--- src/rtl/con_pkg.sv ---
// Shared constants, FSM state encoding and the tag record for the 7x7 convolution
// scan sequencer.
package con_pkg;
    localparam int K            = 7;
    localparam int CON_COORD_W  = 8;
    localparam int PIPE_LAT_DEF = 8;
    localparam int CREDITS_DEF  = 8;

    typedef enum logic [1:0] {
        IDLE  = 2'd0,
        RUN   = 2'd1,
        DRAIN = 2'd2,
        DONE  = 2'd3
    } con_scan_state_t;

    typedef struct packed {
        logic                   valid;
        logic [CON_COORD_W-1:0] row;
        logic [CON_COORD_W-1:0] col;
        logic                   last;
    } con_tag_t;
endpackage

--- src/rtl/con_scan_ctrl_if.sv ---
// Control, window-issue and result-tag signals between the scan sequencer and
// the rest of the convolution datapath.
interface con_scan_ctrl_if #(
    parameter int COORD_W = 8
);
    logic               start;
    logic [COORD_W-1:0] cfg_w;
    logic [COORD_W-1:0] cfg_h;
    logic               credit_ret;
    logic               busy;
    logic               done;
    logic               err;
    logic               win_valid;
    logic [COORD_W-1:0] win_row;
    logic [COORD_W-1:0] win_col;
    logic               out_valid;
    logic [COORD_W-1:0] out_row;
    logic [COORD_W-1:0] out_col;
    logic               out_last;

    modport master (
        input  start, cfg_w, cfg_h, credit_ret,
        output busy, done, err, win_valid, win_row, win_col,
               out_valid, out_row, out_col, out_last
    );

    modport slave (
        output start, cfg_w, cfg_h, credit_ret,
        input  busy, done, err, win_valid, win_row, win_col,
               out_valid, out_row, out_col, out_last
    );
endinterface

--- src/rtl/con_tag_pipe.sv ---
// Fixed-latency shift register that carries issue tags alongside the datapath
// so results come out labelled with their output-map position.
module con_tag_pipe
    import con_pkg::*;
#(
    parameter int DEPTH = PIPE_LAT_DEF
) (
    input  logic     clk,
    input  logic     rst,
    input  con_tag_t din,
    output con_tag_t dout,
    output logic     pending
);
    con_tag_t stage [DEPTH];

    always_ff @(posedge clk) begin
        if (rst) begin
            for (int i = 0; i < DEPTH; i++) stage[i] <= '0;
        end else begin
            stage[0] <= din;
            for (int i = 1; i < DEPTH; i++) stage[i] <= stage[i-1];
        end
    end

    assign dout = stage[DEPTH-1];

    // Output stage excluded: lets the frame finish the cycle after the last result.
    always_comb begin
        pending = 1'b0;
        for (int i = 0; i < DEPTH - 1; i++) pending = pending | stage[i].valid;
    end
endmodule

--- src/rtl/con_scan_ctrl.sv ---
// Raster-order 7x7 window sequencer with credit-limited issue and tag realignment.
//   state | meaning
//   IDLE  | wait for start
//   RUN   | issue one window per cycle while credit is available
//   DRAIN | wait for in-flight tags to reach the output; also the reject path
//   DONE  | one-cycle completion pulse
module con_scan_ctrl #(
    parameter int K        = con_pkg::K,
    parameter int COORD_W  = con_pkg::CON_COORD_W,
    parameter int PIPE_LAT = con_pkg::PIPE_LAT_DEF,
    parameter int CREDITS  = con_pkg::CREDITS_DEF
) (
    input logic             clk,
    input logic             rst,
    con_scan_ctrl_if.master bus
);
    import con_pkg::*;

    localparam int CRED_W = $clog2(CREDITS + 1);
    localparam logic [1:0] S_IDLE  = 2'(IDLE);
    localparam logic [1:0] S_RUN   = 2'(RUN);
    localparam logic [1:0] S_DRAIN = 2'(DRAIN);
    localparam logic [1:0] S_DONE  = 2'(DONE);
    localparam logic [COORD_W-1:0] K_C       = COORD_W'(K);
    localparam logic [CRED_W-1:0]  CRED_FULL = CRED_W'(CREDITS);

    logic [1:0]         state;
    logic [COORD_W-1:0] row, col, row_max, col_max;
    logic [CRED_W-1:0]  credit;
    logic               cfg_bad, err_q;
    logic               accept, cfg_invalid, issue, last_issue, pending;
    con_tag_t           tag_in, tag_out;

    assign accept      = (state == S_IDLE) && bus.start;
    assign cfg_invalid = (bus.cfg_w < K_C) || (bus.cfg_h < K_C);
    assign issue       = (state == S_RUN) && (credit != '0);
    assign last_issue  = (row == row_max) && (col == col_max);

    always_ff @(posedge clk) begin
        if (rst) begin
            state   <= S_IDLE;
            row     <= '0;
            col     <= '0;
            row_max <= '0;
            col_max <= '0;
            cfg_bad <= 1'b0;
            err_q   <= 1'b0;
        end else begin
            case (state)
                S_IDLE: if (bus.start) begin
                    row     <= '0;
                    col     <= '0;
                    row_max <= bus.cfg_h - K_C;
                    col_max <= bus.cfg_w - K_C;
                    cfg_bad <= cfg_invalid;
                    err_q   <= 1'b0;
                    state   <= cfg_invalid ? S_DRAIN : S_RUN;
                end
                S_RUN: if (issue) begin
                    if (col == col_max) begin
                        col <= '0;
                        if (row == row_max) state <= S_DRAIN;
                        else                row   <= row + 1'b1;
                    end else begin
                        col <= col + 1'b1;
                    end
                end
                S_DRAIN: if (!pending) begin
                    state <= S_DONE;
                    err_q <= cfg_bad;
                end
                default: state <= S_IDLE;
            endcase
        end
    end

    // Simultaneous issue and return cancel; returns beyond a full buffer are dropped.
    always_ff @(posedge clk) begin
        if (rst || accept) begin
            credit <= CRED_FULL;
        end else begin
            case ({issue, bus.credit_ret})
                2'b10:   credit <= credit - 1'b1;
                2'b01:   if (credit != CRED_FULL) credit <= credit + 1'b1;
                default: credit <= credit;
            endcase
        end
    end

    always_comb begin
        tag_in       = '0;
        tag_in.valid = issue;
        tag_in.row   = issue ? CON_COORD_W'(row) : '0;
        tag_in.col   = issue ? CON_COORD_W'(col) : '0;
        tag_in.last  = issue && last_issue;
    end

    con_tag_pipe #(.DEPTH(PIPE_LAT)) u_tag_pipe (
        .clk     (clk),
        .rst     (rst),
        .din     (tag_in),
        .dout    (tag_out),
        .pending (pending)
    );

    assign bus.busy      = (state == S_RUN) || (state == S_DRAIN);
    assign bus.done      = (state == S_DONE);
    assign bus.err       = err_q;
    assign bus.win_valid = issue;
    assign bus.win_row   = row;
    assign bus.win_col   = col;
    assign bus.out_valid = tag_out.valid;
    assign bus.out_row   = COORD_W'(tag_out.row);
    assign bus.out_col   = COORD_W'(tag_out.col);
    assign bus.out_last  = tag_out.last;
endmodule

--- src/flat_wrapper.sv ---
// flat-port wrapper written by rule: the top's interface ports become plain ports
module con_scan_ctrl_flat import con_pkg::*;
#(
    parameter int K        = con_pkg::K,
    parameter int COORD_W  = con_pkg::CON_COORD_W,
    parameter int PIPE_LAT = con_pkg::PIPE_LAT_DEF,
    parameter int CREDITS  = con_pkg::CREDITS_DEF
)
  (clk, rst, bus_start, bus_cfg_w, bus_cfg_h, bus_credit_ret, bus_busy, bus_done, bus_err, bus_win_valid, bus_win_row, bus_win_col, bus_out_valid, bus_out_row, bus_out_col, bus_out_last);
  con_scan_ctrl_if #(.COORD_W(COORD_W)) bus_i ();
  input logic clk;
  input logic rst;
  input wire logic [$bits(bus_i.start)-1:0] bus_start;
  input wire logic [$bits(bus_i.cfg_w)-1:0] bus_cfg_w;
  input wire logic [$bits(bus_i.cfg_h)-1:0] bus_cfg_h;
  input wire logic [$bits(bus_i.credit_ret)-1:0] bus_credit_ret;
  output wire logic [$bits(bus_i.busy)-1:0] bus_busy;
  output wire logic [$bits(bus_i.done)-1:0] bus_done;
  output wire logic [$bits(bus_i.err)-1:0] bus_err;
  output wire logic [$bits(bus_i.win_valid)-1:0] bus_win_valid;
  output wire logic [$bits(bus_i.win_row)-1:0] bus_win_row;
  output wire logic [$bits(bus_i.win_col)-1:0] bus_win_col;
  output wire logic [$bits(bus_i.out_valid)-1:0] bus_out_valid;
  output wire logic [$bits(bus_i.out_row)-1:0] bus_out_row;
  output wire logic [$bits(bus_i.out_col)-1:0] bus_out_col;
  output wire logic [$bits(bus_i.out_last)-1:0] bus_out_last;
  assign bus_i.start = bus_start;
  assign bus_i.cfg_w = bus_cfg_w;
  assign bus_i.cfg_h = bus_cfg_h;
  assign bus_i.credit_ret = bus_credit_ret;
  assign bus_busy = bus_i.busy;
  assign bus_done = bus_i.done;
  assign bus_err = bus_i.err;
  assign bus_win_valid = bus_i.win_valid;
  assign bus_win_row = bus_i.win_row;
  assign bus_win_col = bus_i.win_col;
  assign bus_out_valid = bus_i.out_valid;
  assign bus_out_row = bus_i.out_row;
  assign bus_out_col = bus_i.out_col;
  assign bus_out_last = bus_i.out_last;
  con_scan_ctrl #(.K(K), .COORD_W(COORD_W), .PIPE_LAT(PIPE_LAT), .CREDITS(CREDITS)) u_core (.clk(clk), .rst(rst), .bus(bus_i));
endmodule
--- config.mk ---
export PLATFORM = ihp-sg13g2
export DESIGN_NAME = con_scan_ctrl_flat
export DESIGN_NICKNAME = d
export VERILOG_FILES = /design/src/rtl/con_pkg.sv /design/src/rtl/con_scan_ctrl_if.sv /design/src/rtl/con_tag_pipe.sv /design/src/rtl/con_scan_ctrl.sv /design/src/flat_wrapper.sv
export SDC_FILE = /design/constraint.sdc
export NUM_CORES = 1
export LEC_CHECK = 0
export BUFFER_PORTS_ARGS = -buffer_cell sg13g2_buf_2
export CAP_MARGIN = 20
export CORE_MARGIN = 25
export CORE_UTILIZATION = 55
export DETAILED_ROUTE_END_ITERATION = 7
export GPL_TIMING_DRIVEN = 0
export PLACE_DENSITY = 0.78
export SYNTH_ARGS = -nofsm -noshare
export SYNTH_HDL_FRONTEND = slang
export SYNTH_HIERARCHICAL = 1
export SYNTH_SLANG_ARGS = --single-unit
export TNS_END_PERCENT = 50
--- constraint.sdc ---
create_clock -name clk -period 3.4 [get_ports clk]
set_input_delay 0.17 -clock clk [delete_from_list [all_inputs] [get_ports clk]]
set_output_delay 0.17 -clock clk [all_outputs]
set_load 0.03 [all_outputs]
# After elaboration in Yosys (flattened, before gate mapping)
# Memory sizes are Yosys's and may differ from the RTL's.
# Cells that the tools add are included.
# word_totals
ff_bits	40
ramBits	144
in_bits	20
mem_count	1
# mem_list
memory	depth	word_bits	rd	rd_clocked_by_memory_dff	write_ports	line_no	rtl
u_core.u_tag_pipe.stage	8	18	8	0	8	con_tag_pipe.sv:14	con_tag_t stage [DEPTH];
# op_classes
add_sub_neg	6
n_lt_le_gt_ge	2
n_eq_ne	15
n_mux	33
bitwise	14
n_reduce_logical	18
# ops
cell	n
2-to-1 mux 18 bit	8
2-to-1 mux 8 bit	8
one-hot mux 8 bit (2 select lines)	2
adder 8 x 1 -> 8 bit (second input constant)	2
equality test 8 bit	2
less-than comparator 8 x 3 -> 1 bit (second input constant)	2
subtractor 8 x 3 -> 8 bit (second input constant)	2
bitwise OR 1 bit	14
2-to-1 mux 2 bit	6
AND reduction 5 bit	2
!= test 2 x 1 -> 1 bit (second input constant)	4
one-hot mux 4 bit (2 select lines)	1
equality test 2 bit (second input constant)	3
!= test 2 bit (second input constant)	3
one-hot mux 2 bit (3 select lines)	1
AND reduction 3 bit	2
nonzero test 2 bit	3
2-to-1 mux 1 bit	5
adder 4 x 1 -> 4 bit (second input constant)	1
equality test 2 x 1 -> 1 bit (second input constant)	2
logical AND 1 bit	4
2-to-1 mux 4 bit	1
!= test 4 bit (second input constant)	1
AND reduction 2 bit	2
other kinds (5)	7

# Longest topological paths before layout
# Gate-level depths: netlist (run 1).
# depth
word_depth	8
ltp_mapped	7

# Cells and area by module
# Netlist (run 1), hierarchy kept.
# by_module_without_submodules
mod	instances	cells_per_inst	area_per_inst_um2
con_tag_pipe	1	326	9200.8
con_scan_ctrl	1	323	4877.1

# Worst setup path before layout (run 1)
# Ideal clock, no wire load.
# synth_path
kind	flip-flop to flip-flop
from	register u_core.col[2] (netlist: u_core/bus.win_col[2])
to	register u_core.row[1] (netlist: u_core/bus.win_row[1])
setup_time_ns	0.127
arrival_time_ns	1.018
t_required_ns	3.273
setup_slack_ns	2.255
stages_incl_launch_ff	7
n_path_buf	1
cell_sequence	dfrbpq_1 xor2_1 nor4_2 and3_1 buf_2 nand4_1 o21ai_1
# synth_via
elab_chain_cells	3
# synth_lines
element	line_no	rtl
start: declaration	con_scan_ctrl.sv:28	logic [COORD_W-1:0] row, col, row_max, col_max;
start signal: assignment	con_scan_ctrl.sv:65	col <= col + 1'b1;
equality test 8 bit	con_scan_ctrl.sv:60	if (col == col_max) begin
!= test 2 x 1 -> 1 bit (no line)	--	
AND reduction 5 bit (no line)	--	
end signal: assignment	con_scan_ctrl.sv:63	else row <= row + 1'b1;
end: declaration	con_scan_ctrl.sv:28	
# Every way passes these cells.
# A chain may end at the register's enable or synchronous reset.

==> results.md, run 1 <==
* Fmax at 0.593 GHz
* Nets at 994
* Via count at 4828
* Pin count of the biggest net entering global routing at 17
* Die width at 210 um
* Share of layout cells above drive strength 1 at 0.209
* CP startpoint kind: input port
* Non-Filler Instances at 980
* Req. time, crit path at 3650 ps
* Area Overhead vs Synth at 26.0%
* I/O Pins at 58
* Initial DRC count at 329
* Main synth FF type: dfrbpq_1
* Post-synth top area cell: dfrbpq_1
* PwrDens at 304 mW/mm^2
* CP top delay family: buffers and inverters
* Post-CTS sizing at 0
* Pins over their fanout limit at 1
* Port bufs at 55
* Register area share after synthesis at 0.640
* Initial Utilization at 0.570
* CTS Buffer Depth at 3
* Yosys cell types at 32
* Buf/Inv on CP at 7
* Total GRT Usage at 0.0659
* Mapped Area at 0.0141 sq mm
* Die area at 0.0441 sq mm
* Top cells by area, synth: dfrbpq_1 (64%), nor2b_1 (5.9%), nor2b_2 (5.5%)
* Commonest cells in the netlist: dfrbpq_1 (184), nor2b_1 (91), nor2b_2 (61)
* Max H-tree Level at 5
* CTS Sinks at 184
* Clk pin slew, worst setup/hold paths at 30 ps
* Crit. End Element: flip-flop
* Vias in the first global route at 4783
* HP Class: in2reg
* Slowest cell on crit path: dlygate4sd3_1
* RSZ-0062 raised after global routing: false
* Final setup violation count at 0
* Slew Limit Fails at 0
* Tap cells at 0
* Post-CTS setup buffer count at 0
* Final GP Congestion at 0.502
* Register bit total from synthesis at 184
* Num CTS Buffers at 49
* Final Critical Period at 1690 ps
* Relative slew slack at 0.806
* TritonCTS clock tree: built
* Die Ht at 210 um
* Fraction of the mapped netlist area in compound gates at 0.0312
* DP HPWL at 16400 um
* Antenna Cells at 0
* Mapped Cells at 649
* Worst Path Max Fanout at 8
* Leak at 0.564 uW
* Critical path arrival at 1930 ps
* Routed wl Metal4 at 1250 um
* Count leader, synth: dfrbpq_1
* First-pass GRT wire length at 33400 um
* Simple-Gate Fraction of Synth Area at 0.217
* Crit path cell chain: dlygate4sd3_1 -> buf_8 -> buf_1 -> buf_16 -> buf_1 -> buf_16 -> buf_1 -> nor2b_2
* Num rows at 41
* Wl on Metal2 at 13500 um
* Yosys synthesis warning count at 5
* Gr ovfl total at 0
* Worst Max-Slew Pin Slew at 487 ps
* CP dominant cell by count: buf_1
* Failing checks: max-fanout violations
* Avg Synthesized Cell Area at 21.7 sq um
* Root Buffer: buf_8
* Post-synthesis mux area share at 0.00258
* Metal3 WL post-DR at 6710 um
* Status: finished with violations
* Final hold slack at 28.1 ps
* Latest clock arrival within the worst-skew pair at 380 ps
* Placed cells at 920
* Core Area at 0.0247 sq mm
* Post-place instance area at 0.0161 sq mm
* Drt via density at 4.93
* Routed WL at 21500 um
* Clock Skew at 17.1 ps
* Fin crit share at 0.496
* Share of the synthesized area in the top cell type at 0.640
* Wire per inst at 21.9 um
* Post-route setup TNS at 0 ps
* Peak VDD IR at 2.29 mV
* Crit Path Class: in2reg
* Pre-Repair DR Iteration Count at 4
* # DRC at 0
* Cell area after layout at 0.0177 sq mm
* Initial antenna violation count at 0
* Final Hold Fails at 0
* Final ANT Viol Nets at 0
* Largest family of logic cells by synthesized area: simple AND/OR/NAND/NOR gates
* MaxCap Viol Count at 0
* XOR/XNOR Fraction of Synth Area at 0.0381
* Top sig layer: Metal5
* CP peak stage delay at 420 ps
## layout by cell type (no fill, tap or decap), types with 14 or more instances in the layout
cell	n
dfrbpq_1	184
tiehi	184
nor2b_1	91
buf_2	63
nor2b_2	61
buf_1	59
nor3_1	40
buf_8	39
nor2_1	31
buf_16	24
inv_1	24
o21ai_1	24
xor2_1	20
a21oi_1	20
nand2_1	19
xnor2_1	17
nor4_1	14
## worst paths after layout
check	cells after the start	slack, ps	to	start
min	3	30	u_core/col_max[6]	bus_cfg_w[6]
max reg2reg	9	1770	u_core/bus.win_col[0]	u_core/credit[1]
min reg2reg	1	240	u_core/u_tag_pipe/stage[0][29]	u_core/u_tag_pipe/stage[0][11]
max	8	1710	u_core/u_tag_pipe/stage[0][134]	rst
## area by class of cell
cell class                      count  area [sq um]
Multi-Input combinational cell    391          4070
Timing Repair Buffer               92           795
Sequential cell                   184          9010
Tie cell                          184          1340
Fill cell                        1046          6960
Clock inverter                      8          43.5
Inverter                           16          87.1
Clock buffer                       49          1500
Buffer                             56           889
## routing by layer
metal,GRT usage,up-vias
Metal4,0.00372,2
Metal5,0,-
Metal1,-,2728
Metal3,0.0775,174
Metal2,0.196,1924
## state kept, by name, summed over array words and instances, names as in the netlist
name,count
u_core/bus.err,1
u_core/bus.win_col,8
u_core/row_max,8
u_core/credit,4
u_core/u_tag_pipe/stage,144
u_core/col_max,8
u_core/bus.win_row,8
u_core/state,2
u_core/cfg_bad,1
## logic make-up (layout without fill, tap and decap cells)
group	after synthesis	in the layout
flip-flops	184	184
AO/OA/AOI/OAI	47	47
XOR/XNOR	37	37
AND/OR/NAND/NOR	305	305
other	2	184
buffers and inverters	72	221
multiplexers	2	2
## power breakdown
part	total [uW]	switching, uW	internal [uW]
Sequential	3000	19.6	2980
Clock	2060	653	1400
Combinational	344	204	140
## worst register-to-register path: stages, from the launching register on
cell      delay (ps)
dfrbpq_1         180
buf_8             80
buf_1            150
or4_1            240
a22oi_1          150
buf_8            130
buf_16            70
buf_1            190
nor2_2           160
nor4_2           150
## repair_timing
action                                  in CTS  in global routing
hold buffers                                 1                  2
endpoints found under the setup margin       0                  0
hold endpoints to repair                     5                  2
## through the flow
step	utilization	power [uW]	worst slack (ps)
floorplan	-	3260	2250
global placement	0.644	3320	2120
detailed placement	0.654	3360	1770
CTS	0.717	5420	1660
global route	0.718	5560	1590
finish	0.718	5400	1710
Power figures use the tool's default switching activity.
==> run 2: changes to the inputs <==
--- a/config.mk
+++ b/config.mk
@@ -5,6 +5,7 @@
 export SDC_FILE = /design/constraint.sdc
 export NUM_CORES = 1
 export LEC_CHECK = 0
+export ABC_AREA = 1
 export BUFFER_PORTS_ARGS = -buffer_cell sg13g2_buf_2
 export CAP_MARGIN = 20
 export CORE_MARGIN = 25
==> constraint.sdc (replaced) <==
create_clock -name clk -period 1.6 [get_ports clk]
set_input_delay 0.08 -clock clk [delete_from_list [all_inputs] [get_ports clk]]
set_output_delay 0.08 -clock clk [all_outputs]
set_load 0.03 [all_outputs]
==> run 2 against run 1 <==
The flow still finishes with violations (max-fanout violations). Critical path depth up 1. Worst setup slack worse by 1600 ps. Routed wire length down 11%. Largest power group unchanged. Power up 120%. Sequential share of layout area up 0.57 points. First-iteration DRC count down 47%. Synthesized area down 2.8%. Critical path type is now reg2reg. Combinational power rose to 2.9 times the previous value. Flip-flop and latch count unchanged.
==> results.md, run 2 <==
* RSZ-0062 raised after global routing: false
* Mapped Cells at 655
* Area Overhead vs Synth at 28.3%
* Final setup violation count at 0
* Sequential share of power at 0.551
* Final Hold Fails at 0
* Failing checks: max-fanout violations
* Antenna Cells at 0
* Yosys cell types at 31
* Final Core Density at 0.721
* Worst Setup SP: u_core/state[1]
* Port bufs at 57
* Tap cells at 0
* Buf/Inv on CP at 5
* Commonest cells in the netlist: dfrbpq_1 (184), nor2b_1 (85), nor2b_2 (61)
* CP peak stage delay at 220 ps
* Num CTS Buffers at 49
* Metal3 WL post-DR at 6690 um
* Final ANT Viol Nets at 0
* Num rows at 41
* First-pass GRT wire length at 30300 um
* Leak at 0.557 uW
* TritonCTS clock tree: built
* Largest register FFs at 144
* Via count at 4506
* Crit. End Element: flip-flop
* Internal at 9800 uW
* Wire per inst at 19.4 um
* Largest register by flop count: u_core/u_tag_pipe/stage
* CP startpoint kind: flip-flop
* Die width at 208 um
* Sw Share at 0.173
* Fin crit share at 0.901
* Crit path cell chain: nor2_2 -> inv_1 -> nor2_2 -> inv_1 -> nor2_1 -> inv_1 -> buf_4 -> buf_1 -> o21ai_1
* Die Ht at 208 um
* Most frequent cells in the layout: dfrbpq_1 (184), tiehi (184), nor2b_1 (85)
* PwrDens at 675 mW/mm^2
* Drt via density at 4.54
* Top cells by area, synth: dfrbpq_1 (66%), nor2b_2 (5.7%), nor2b_1 (5.6%)
* Pre-Repair DR Iteration Count at 4
* Post-CTS setup buffer count at 0
* Avg Synthesized Cell Area at 20.9 sq um
* MaxCap Viol Count at 0
* Share of the synthesized area in the top cell type at 0.659
* Initial DRC count at 174
* Routed WL at 19200 um
* Fill cells at 1029
* Switch Pwr at 2040 uW
* Initial Utilization at 0.562
* DP HPWL at 14200 um
* Wl on Metal2 at 12300 um
* Pins over their fanout limit at 1
* Status: finished with violations
* Final Critical Period at 1440 ps
* Pin count of the biggest net entering global routing at 17
* Routed wl Metal4 at 260 um
* Clock Skew at 4.96 ps
* HP Class: in2reg
* Slowest cell on crit path: dfrbpq_1
* I/O Pins at 58
* Mapped Area at 0.0137 sq mm
* Latest clock arrival within the worst-skew pair at 370 ps
* Post-route setup TNS at 0 ps
* Register bit total from synthesis at 184
* CTS Sinks at 184
* Clk pin slew, worst setup/hold paths at 30 ps
* Combinational Power Share at 0.083
* Root Buffer: buf_8
* Slew Limit Fails at 0
* Clock share of power at 0.366
* Register area share after synthesis at 0.659
* Initial antenna violation count at 0
* Critical path arrival at 1670 ps
* Worst Path Max Fanout at 8
* Peak VDD IR at 7.69 mV
* Worst Max-Slew Pin Slew at 534 ps
* Max H-tree Level at 5
* CTS Buffer Depth at 3
* CP top delay family: buffers and inverters
* Share of layout cells above drive strength 1 at 0.211
* Final hold slack at 29.8 ps
* Fmax at 0.693 GHz
* Hold path depth at 4
* CP dominant cell by count: inv_1
* Hold path startpoint: rst
* Die area at 0.0431 sq mm
* Relative slew slack at 0.787
* Main synth FF type: dfrbpq_1
* Crit Path Class: reg2reg
* Vias in the first global route at 4665
* Core Area at 0.0243 sq mm
* Req. time, crit path at 1830 ps
* Total GRT Usage at 0.0624
* Final GP Congestion at 0.536
* Gr ovfl total at 0
* Worst r2r src: u_core/state[1]
* Reg2Reg Depth at 9
* CP Depth at 9
* Nets at 1006
* Count leader, synth: dfrbpq_1
* Post-synth top area cell: dfrbpq_1
* # DRC at 0
* Yosys synthesis warning count at 5
-- run 2: cell types whose count changed after synthesis, sizes merged, moves of 6 or more --
cell / before / now
a22oi: 1 / 7
and2: 12 / 0
buf: 56 / 40
inv: 16 / 48
nand2: 19 / 55
nand2b: 4 / 12
nand4: 10 / 1
nor2: 33 / 61
nor2b: 152 / 146
nor3: 41 / 12
nor4: 19 / 0
xor2: 20 / 8
-- run 2: per-layer routing --
| metal | part of all wire | global-route usage | vias up |
|---|---|---|---|
| Metal1 | - | - | 2669 |
| Metal2 | 0.64 | 0.176 | 1768 |
| Metal3 | 0.35 | 0.0837 | 69 |
| Metal4 | 0.014 | 0.000414 | 0 |
| Metal5 | 0 | 0 | - |
-- run 2: layout make-up --
| class | instances | area, sq um | area share |
|---|---|---|---|
| tie | 184 | 1340 | 0.0761 |
| multi-input combinational | 381 | 3720 | 0.212 |
| inverter | 48 | 274 | 0.0156 |
| clock inverter | 8 | 43.5 | 0.00248 |
| buffer | 40 | 657 | 0.0374 |
| timing repair buffer | 98 | 998 | 0.0569 |
| sequential | 184 | 9010 | 0.514 |
| clock buffer | 49 | 1500 | 0.0857 |
-- run 2: path summary, 6_finish.rpt --
kind | to | slack (ps)
worst min register to register | u_core/u_tag_pipe/stage[0][48] | 250
worst min-delay path | u_core/credit[0] | 30
worst max register to register | u_core/row_max[0] | 160
worst max-delay path | u_core/row_max[0] | 160
-- run 2: power by group through the flow --
stage               registers [uW]  clock network (uW)  logic, uW
floorplan                     6570                   0        689
global placement              6580                   0        893
detailed placement            6580                   0        940
CTS                           6530                4400        978
global route                  6540                4600       1100
finish                        6530                4330        988
-- run 2: cell families (layout without fill, tap and decap cells) --
logic type	Yosys count	after routing	share of synthesized area
AND/OR/NAND/NOR	298	298	0.204
AO/OA/AOI/OAI	56	56	0.0391
buffers and inverters	88	243	0.0681
XOR/XNOR	27	27	0.0287
flip-flops	184	184	0.659
other	2	184	0.00106
-- run 2: per-stage QoR --
step	area (sq um)	instances	power (uW)	setup slack, ps
4_1_cts	17500	992	11900	84.3
3_3_place_gp	15500	894	7470	288
3_5_place_dp	15700	915	7520	-176
5_1_grt	17500	992	12200	65.8
2_1_floorplan	15000	837	7260	420
6_report	17500	992	11800	158
-- run 2: tightest hold or removal path: stages --
cell     delay, ps
buf_2          100
nor2_1          90
inv_1           60
a21oi_1         30
-- run 2: what timing repair did --
| item | CTS | global route |
|---|---|---|
| hold endpoints to repair | 19 | 0 |
| setup endpoints to repair | 0 | 1 |
| gates resized for setup | 0 | 1 |
| hold buffers | 20 | 0 |
==> run 3: changes to the inputs <==
--- a/config.mk
+++ b/config.mk
@@ -11,8 +11,10 @@
 export CORE_MARGIN = 25
 export CORE_UTILIZATION = 55
 export DETAILED_ROUTE_END_ITERATION = 7
+export GPL_ROUTABILITY_DRIVEN = 0
 export GPL_TIMING_DRIVEN = 0
-export PLACE_DENSITY = 0.78
+export PLACE_DENSITY_LB_ADDON = 0.15
+export REMOVE_ABC_BUFFERS = 1
 export SYNTH_ARGS = -nofsm -noshare
 export SYNTH_HDL_FRONTEND = slang
 export SYNTH_HIERARCHICAL = 1
==> run 3 against run 2 <==
The flow still finishes with violations (max-fanout violations). Power is essentially flat. Clock-buffer cell count is the same. Hold slack gained 20 ps. Critical endpoint is now u_core/bus.win_row[0]. Largest cell class unchanged.
==> results.md, run 3 (synthesis results as in run 2) <==
* Largest register by flop count: u_core/u_tag_pipe/stage
* Wire per inst at 18.8 um
* Largest register FFs at 144
* Latest clock arrival within the worst-skew pair at 370 ps
* Post-route setup TNS at 0 ps
* Most frequent cells in the layout: dfrbpq_1 (184), tiehi (184), nor2b_1 (85)
* Nets at 984
* Final setup violation count at 0
* Fmax at 0.689 GHz
* Vias in the first global route at 4762
* Sequential share of power at 0.550
* Crit. End Element: flip-flop
* Worst Max-Slew Pin Slew at 243 ps
* Switch Pwr at 2070 uW
* Tap cells at 0
* Req. time, crit path at 1850 ps
* CP startpoint kind: flip-flop
* Combined area of the multi-input logic cells at 0.00372 sq mm
* Failing checks: max-fanout violations
* Final Critical Period at 1450 ps
* Root Buffer: buf_8
* Num CTS Buffers at 49
* Pins over their fanout limit at 1
* Pre-Repair DR Iteration Count at 4
* Total GRT Usage at 0.0615
* Fill cells at 1103
* Internal at 9780 uW
* Pin count of the biggest net entering global routing at 17
* Critical path arrival at 1700 ps
* CTS Buffer Depth at 3
* Share of layout cells above drive strength 1 at 0.198
* DP HPWL at 13200 um
* Initial Utilization at 0.562
* I/O Pins at 58
* Gr ovfl total at 0
* Core Area at 0.0243 sq mm
* # DRC at 0
* Wl on Metal2 at 11100 um
* Relative slew slack at 0.903
* Worst Path Max Fanout at 8
* Initial DRC count at 170
* Port bufs at 57
* Sw Share at 0.175
* Max H-tree Level at 5
* RSZ-0062 raised after global routing: false
* Leak at 0.568 uW
* Cell area after layout at 0.0170 sq mm
* Clk pin slew, worst setup/hold paths at 30 ps
* Combinational Power Share at 0.082
* Reg2Reg Depth at 14
* Routed WL at 18300 um
* Slew Limit Fails at 0
* Metal3 WL post-DR at 6860 um
* Peak VDD IR at 8.42 mV
* Area Overhead vs Synth at 24.5%
* Hold path depth at 4
* Final Power at 11900 uW
* Post-place instance area at 0.0151 sq mm
* FF+latch area at 0.00901 sq mm
* HP Class: in2reg
* Drt via density at 4.65
* Die area at 0.0431 sq mm
* Routed wl Metal4 at 318 um
* Final ANT Viol Nets at 0
* TritonCTS clock tree: built
* Via count at 4509
* Die Ht at 208 um
* Final Hold Fails at 0
* MaxCap Viol Count at 0
* Clock share of power at 0.368
* Clock Skew at 5.28 ps
* CTS Sinks at 184
* Crit Path Class: reg2reg
* Antenna Cells at 0
* Initial antenna violation count at 0
* Die width at 208 um
* Status: finished with violations
* Num rows at 41
* First-pass GRT wire length at 30300 um
* PwrDens at 696 mW/mm^2
* Fin crit share at 0.907
==> run 3: layout make-up <==
type,count,share of cell area
Multi-Input combinational cell,381,0.218
Sequential cell,184,0.530
Timing Repair Buffer,116,0.0666
Clock buffer,49,0.0884
Tie cell,184,0.0784
Clock inverter,8,0.00256
Inverter,48,0.0161
==> run 3: stage by stage <==
step           setup WS [ps]   util  cells  hold slack (ps)
2_1_floorplan            297      -    797              130
3_3_place_gp           -1070  0.611    854              247
3_5_place_dp           -61.5  0.622    891              248
4_1_cts                 25.1  0.698    968             23.5
5_1_grt                 19.4  0.700    970             46.1
6_report                 149  0.700    970             49.6
==> run 3: power by group through the flow <==
| stage | Combinational [uW] | Clock (uW) | Sequential (uW) |
|---|---|---|---|
| 2_1_floorplan | 578 | 0 | 6570 |
| 3_3_place_gp | 801 | 0 | 6570 |
| 3_5_place_dp | 878 | 0 | 6580 |
| 4_1_cts | 928 | 4440 | 6520 |
| 5_1_grt | 1090 | 4650 | 6530 |
| 6_report | 970 | 4360 | 6520 |
==> run 3: critical path, stage by stage (launching register included) <==
cell      delay [ps]
dfrbpq_1         230
inv_2             50
nor2_2           140
nand2_2          120
buf_2            160
inv_4             70
nor2_2            80
inv_4             60
nand2_2           80
nor2b_2           80
buf_1             90
nand2_1           50
nand2_1           40
inv_1             40
nor2_2            50
==> run 3: per-layer routing <==
layer,track usage,vias up,part of all wire
Metal1,-,2626,-
Metal4,0.000517,0,0.017
Metal2,0.166,1812,0.61
Metal3,0.0878,71,0.38
Metal5,0,-,0
==> run 3: worst paths after layout <==
kind / start / endpoint / slack (ps)
worst max-delay path: u_core/state[0] / u_core/bus.win_row[0] / 150
worst min register to register: u_core/u_tag_pipe/stage[0][4] / u_core/u_tag_pipe/stage[0][22] / 250
worst max register to register: u_core/state[0] / u_core/bus.win_row[0] / 150
worst min-delay path: bus_start / u_core/col_max[7] / 50
==> run 3: timing repair <==
| action | CTS | global route |
|---|---|---|
| setup buffers | 2 | 2 |
| pin swaps | 1 | 0 |
| endpoints found under the setup margin | 7 | 18 |
| hold buffers | 18 | 0 |
| resized for setup | 0 | 1 |
| endpoints found under the hold margin | 16 | 0 |
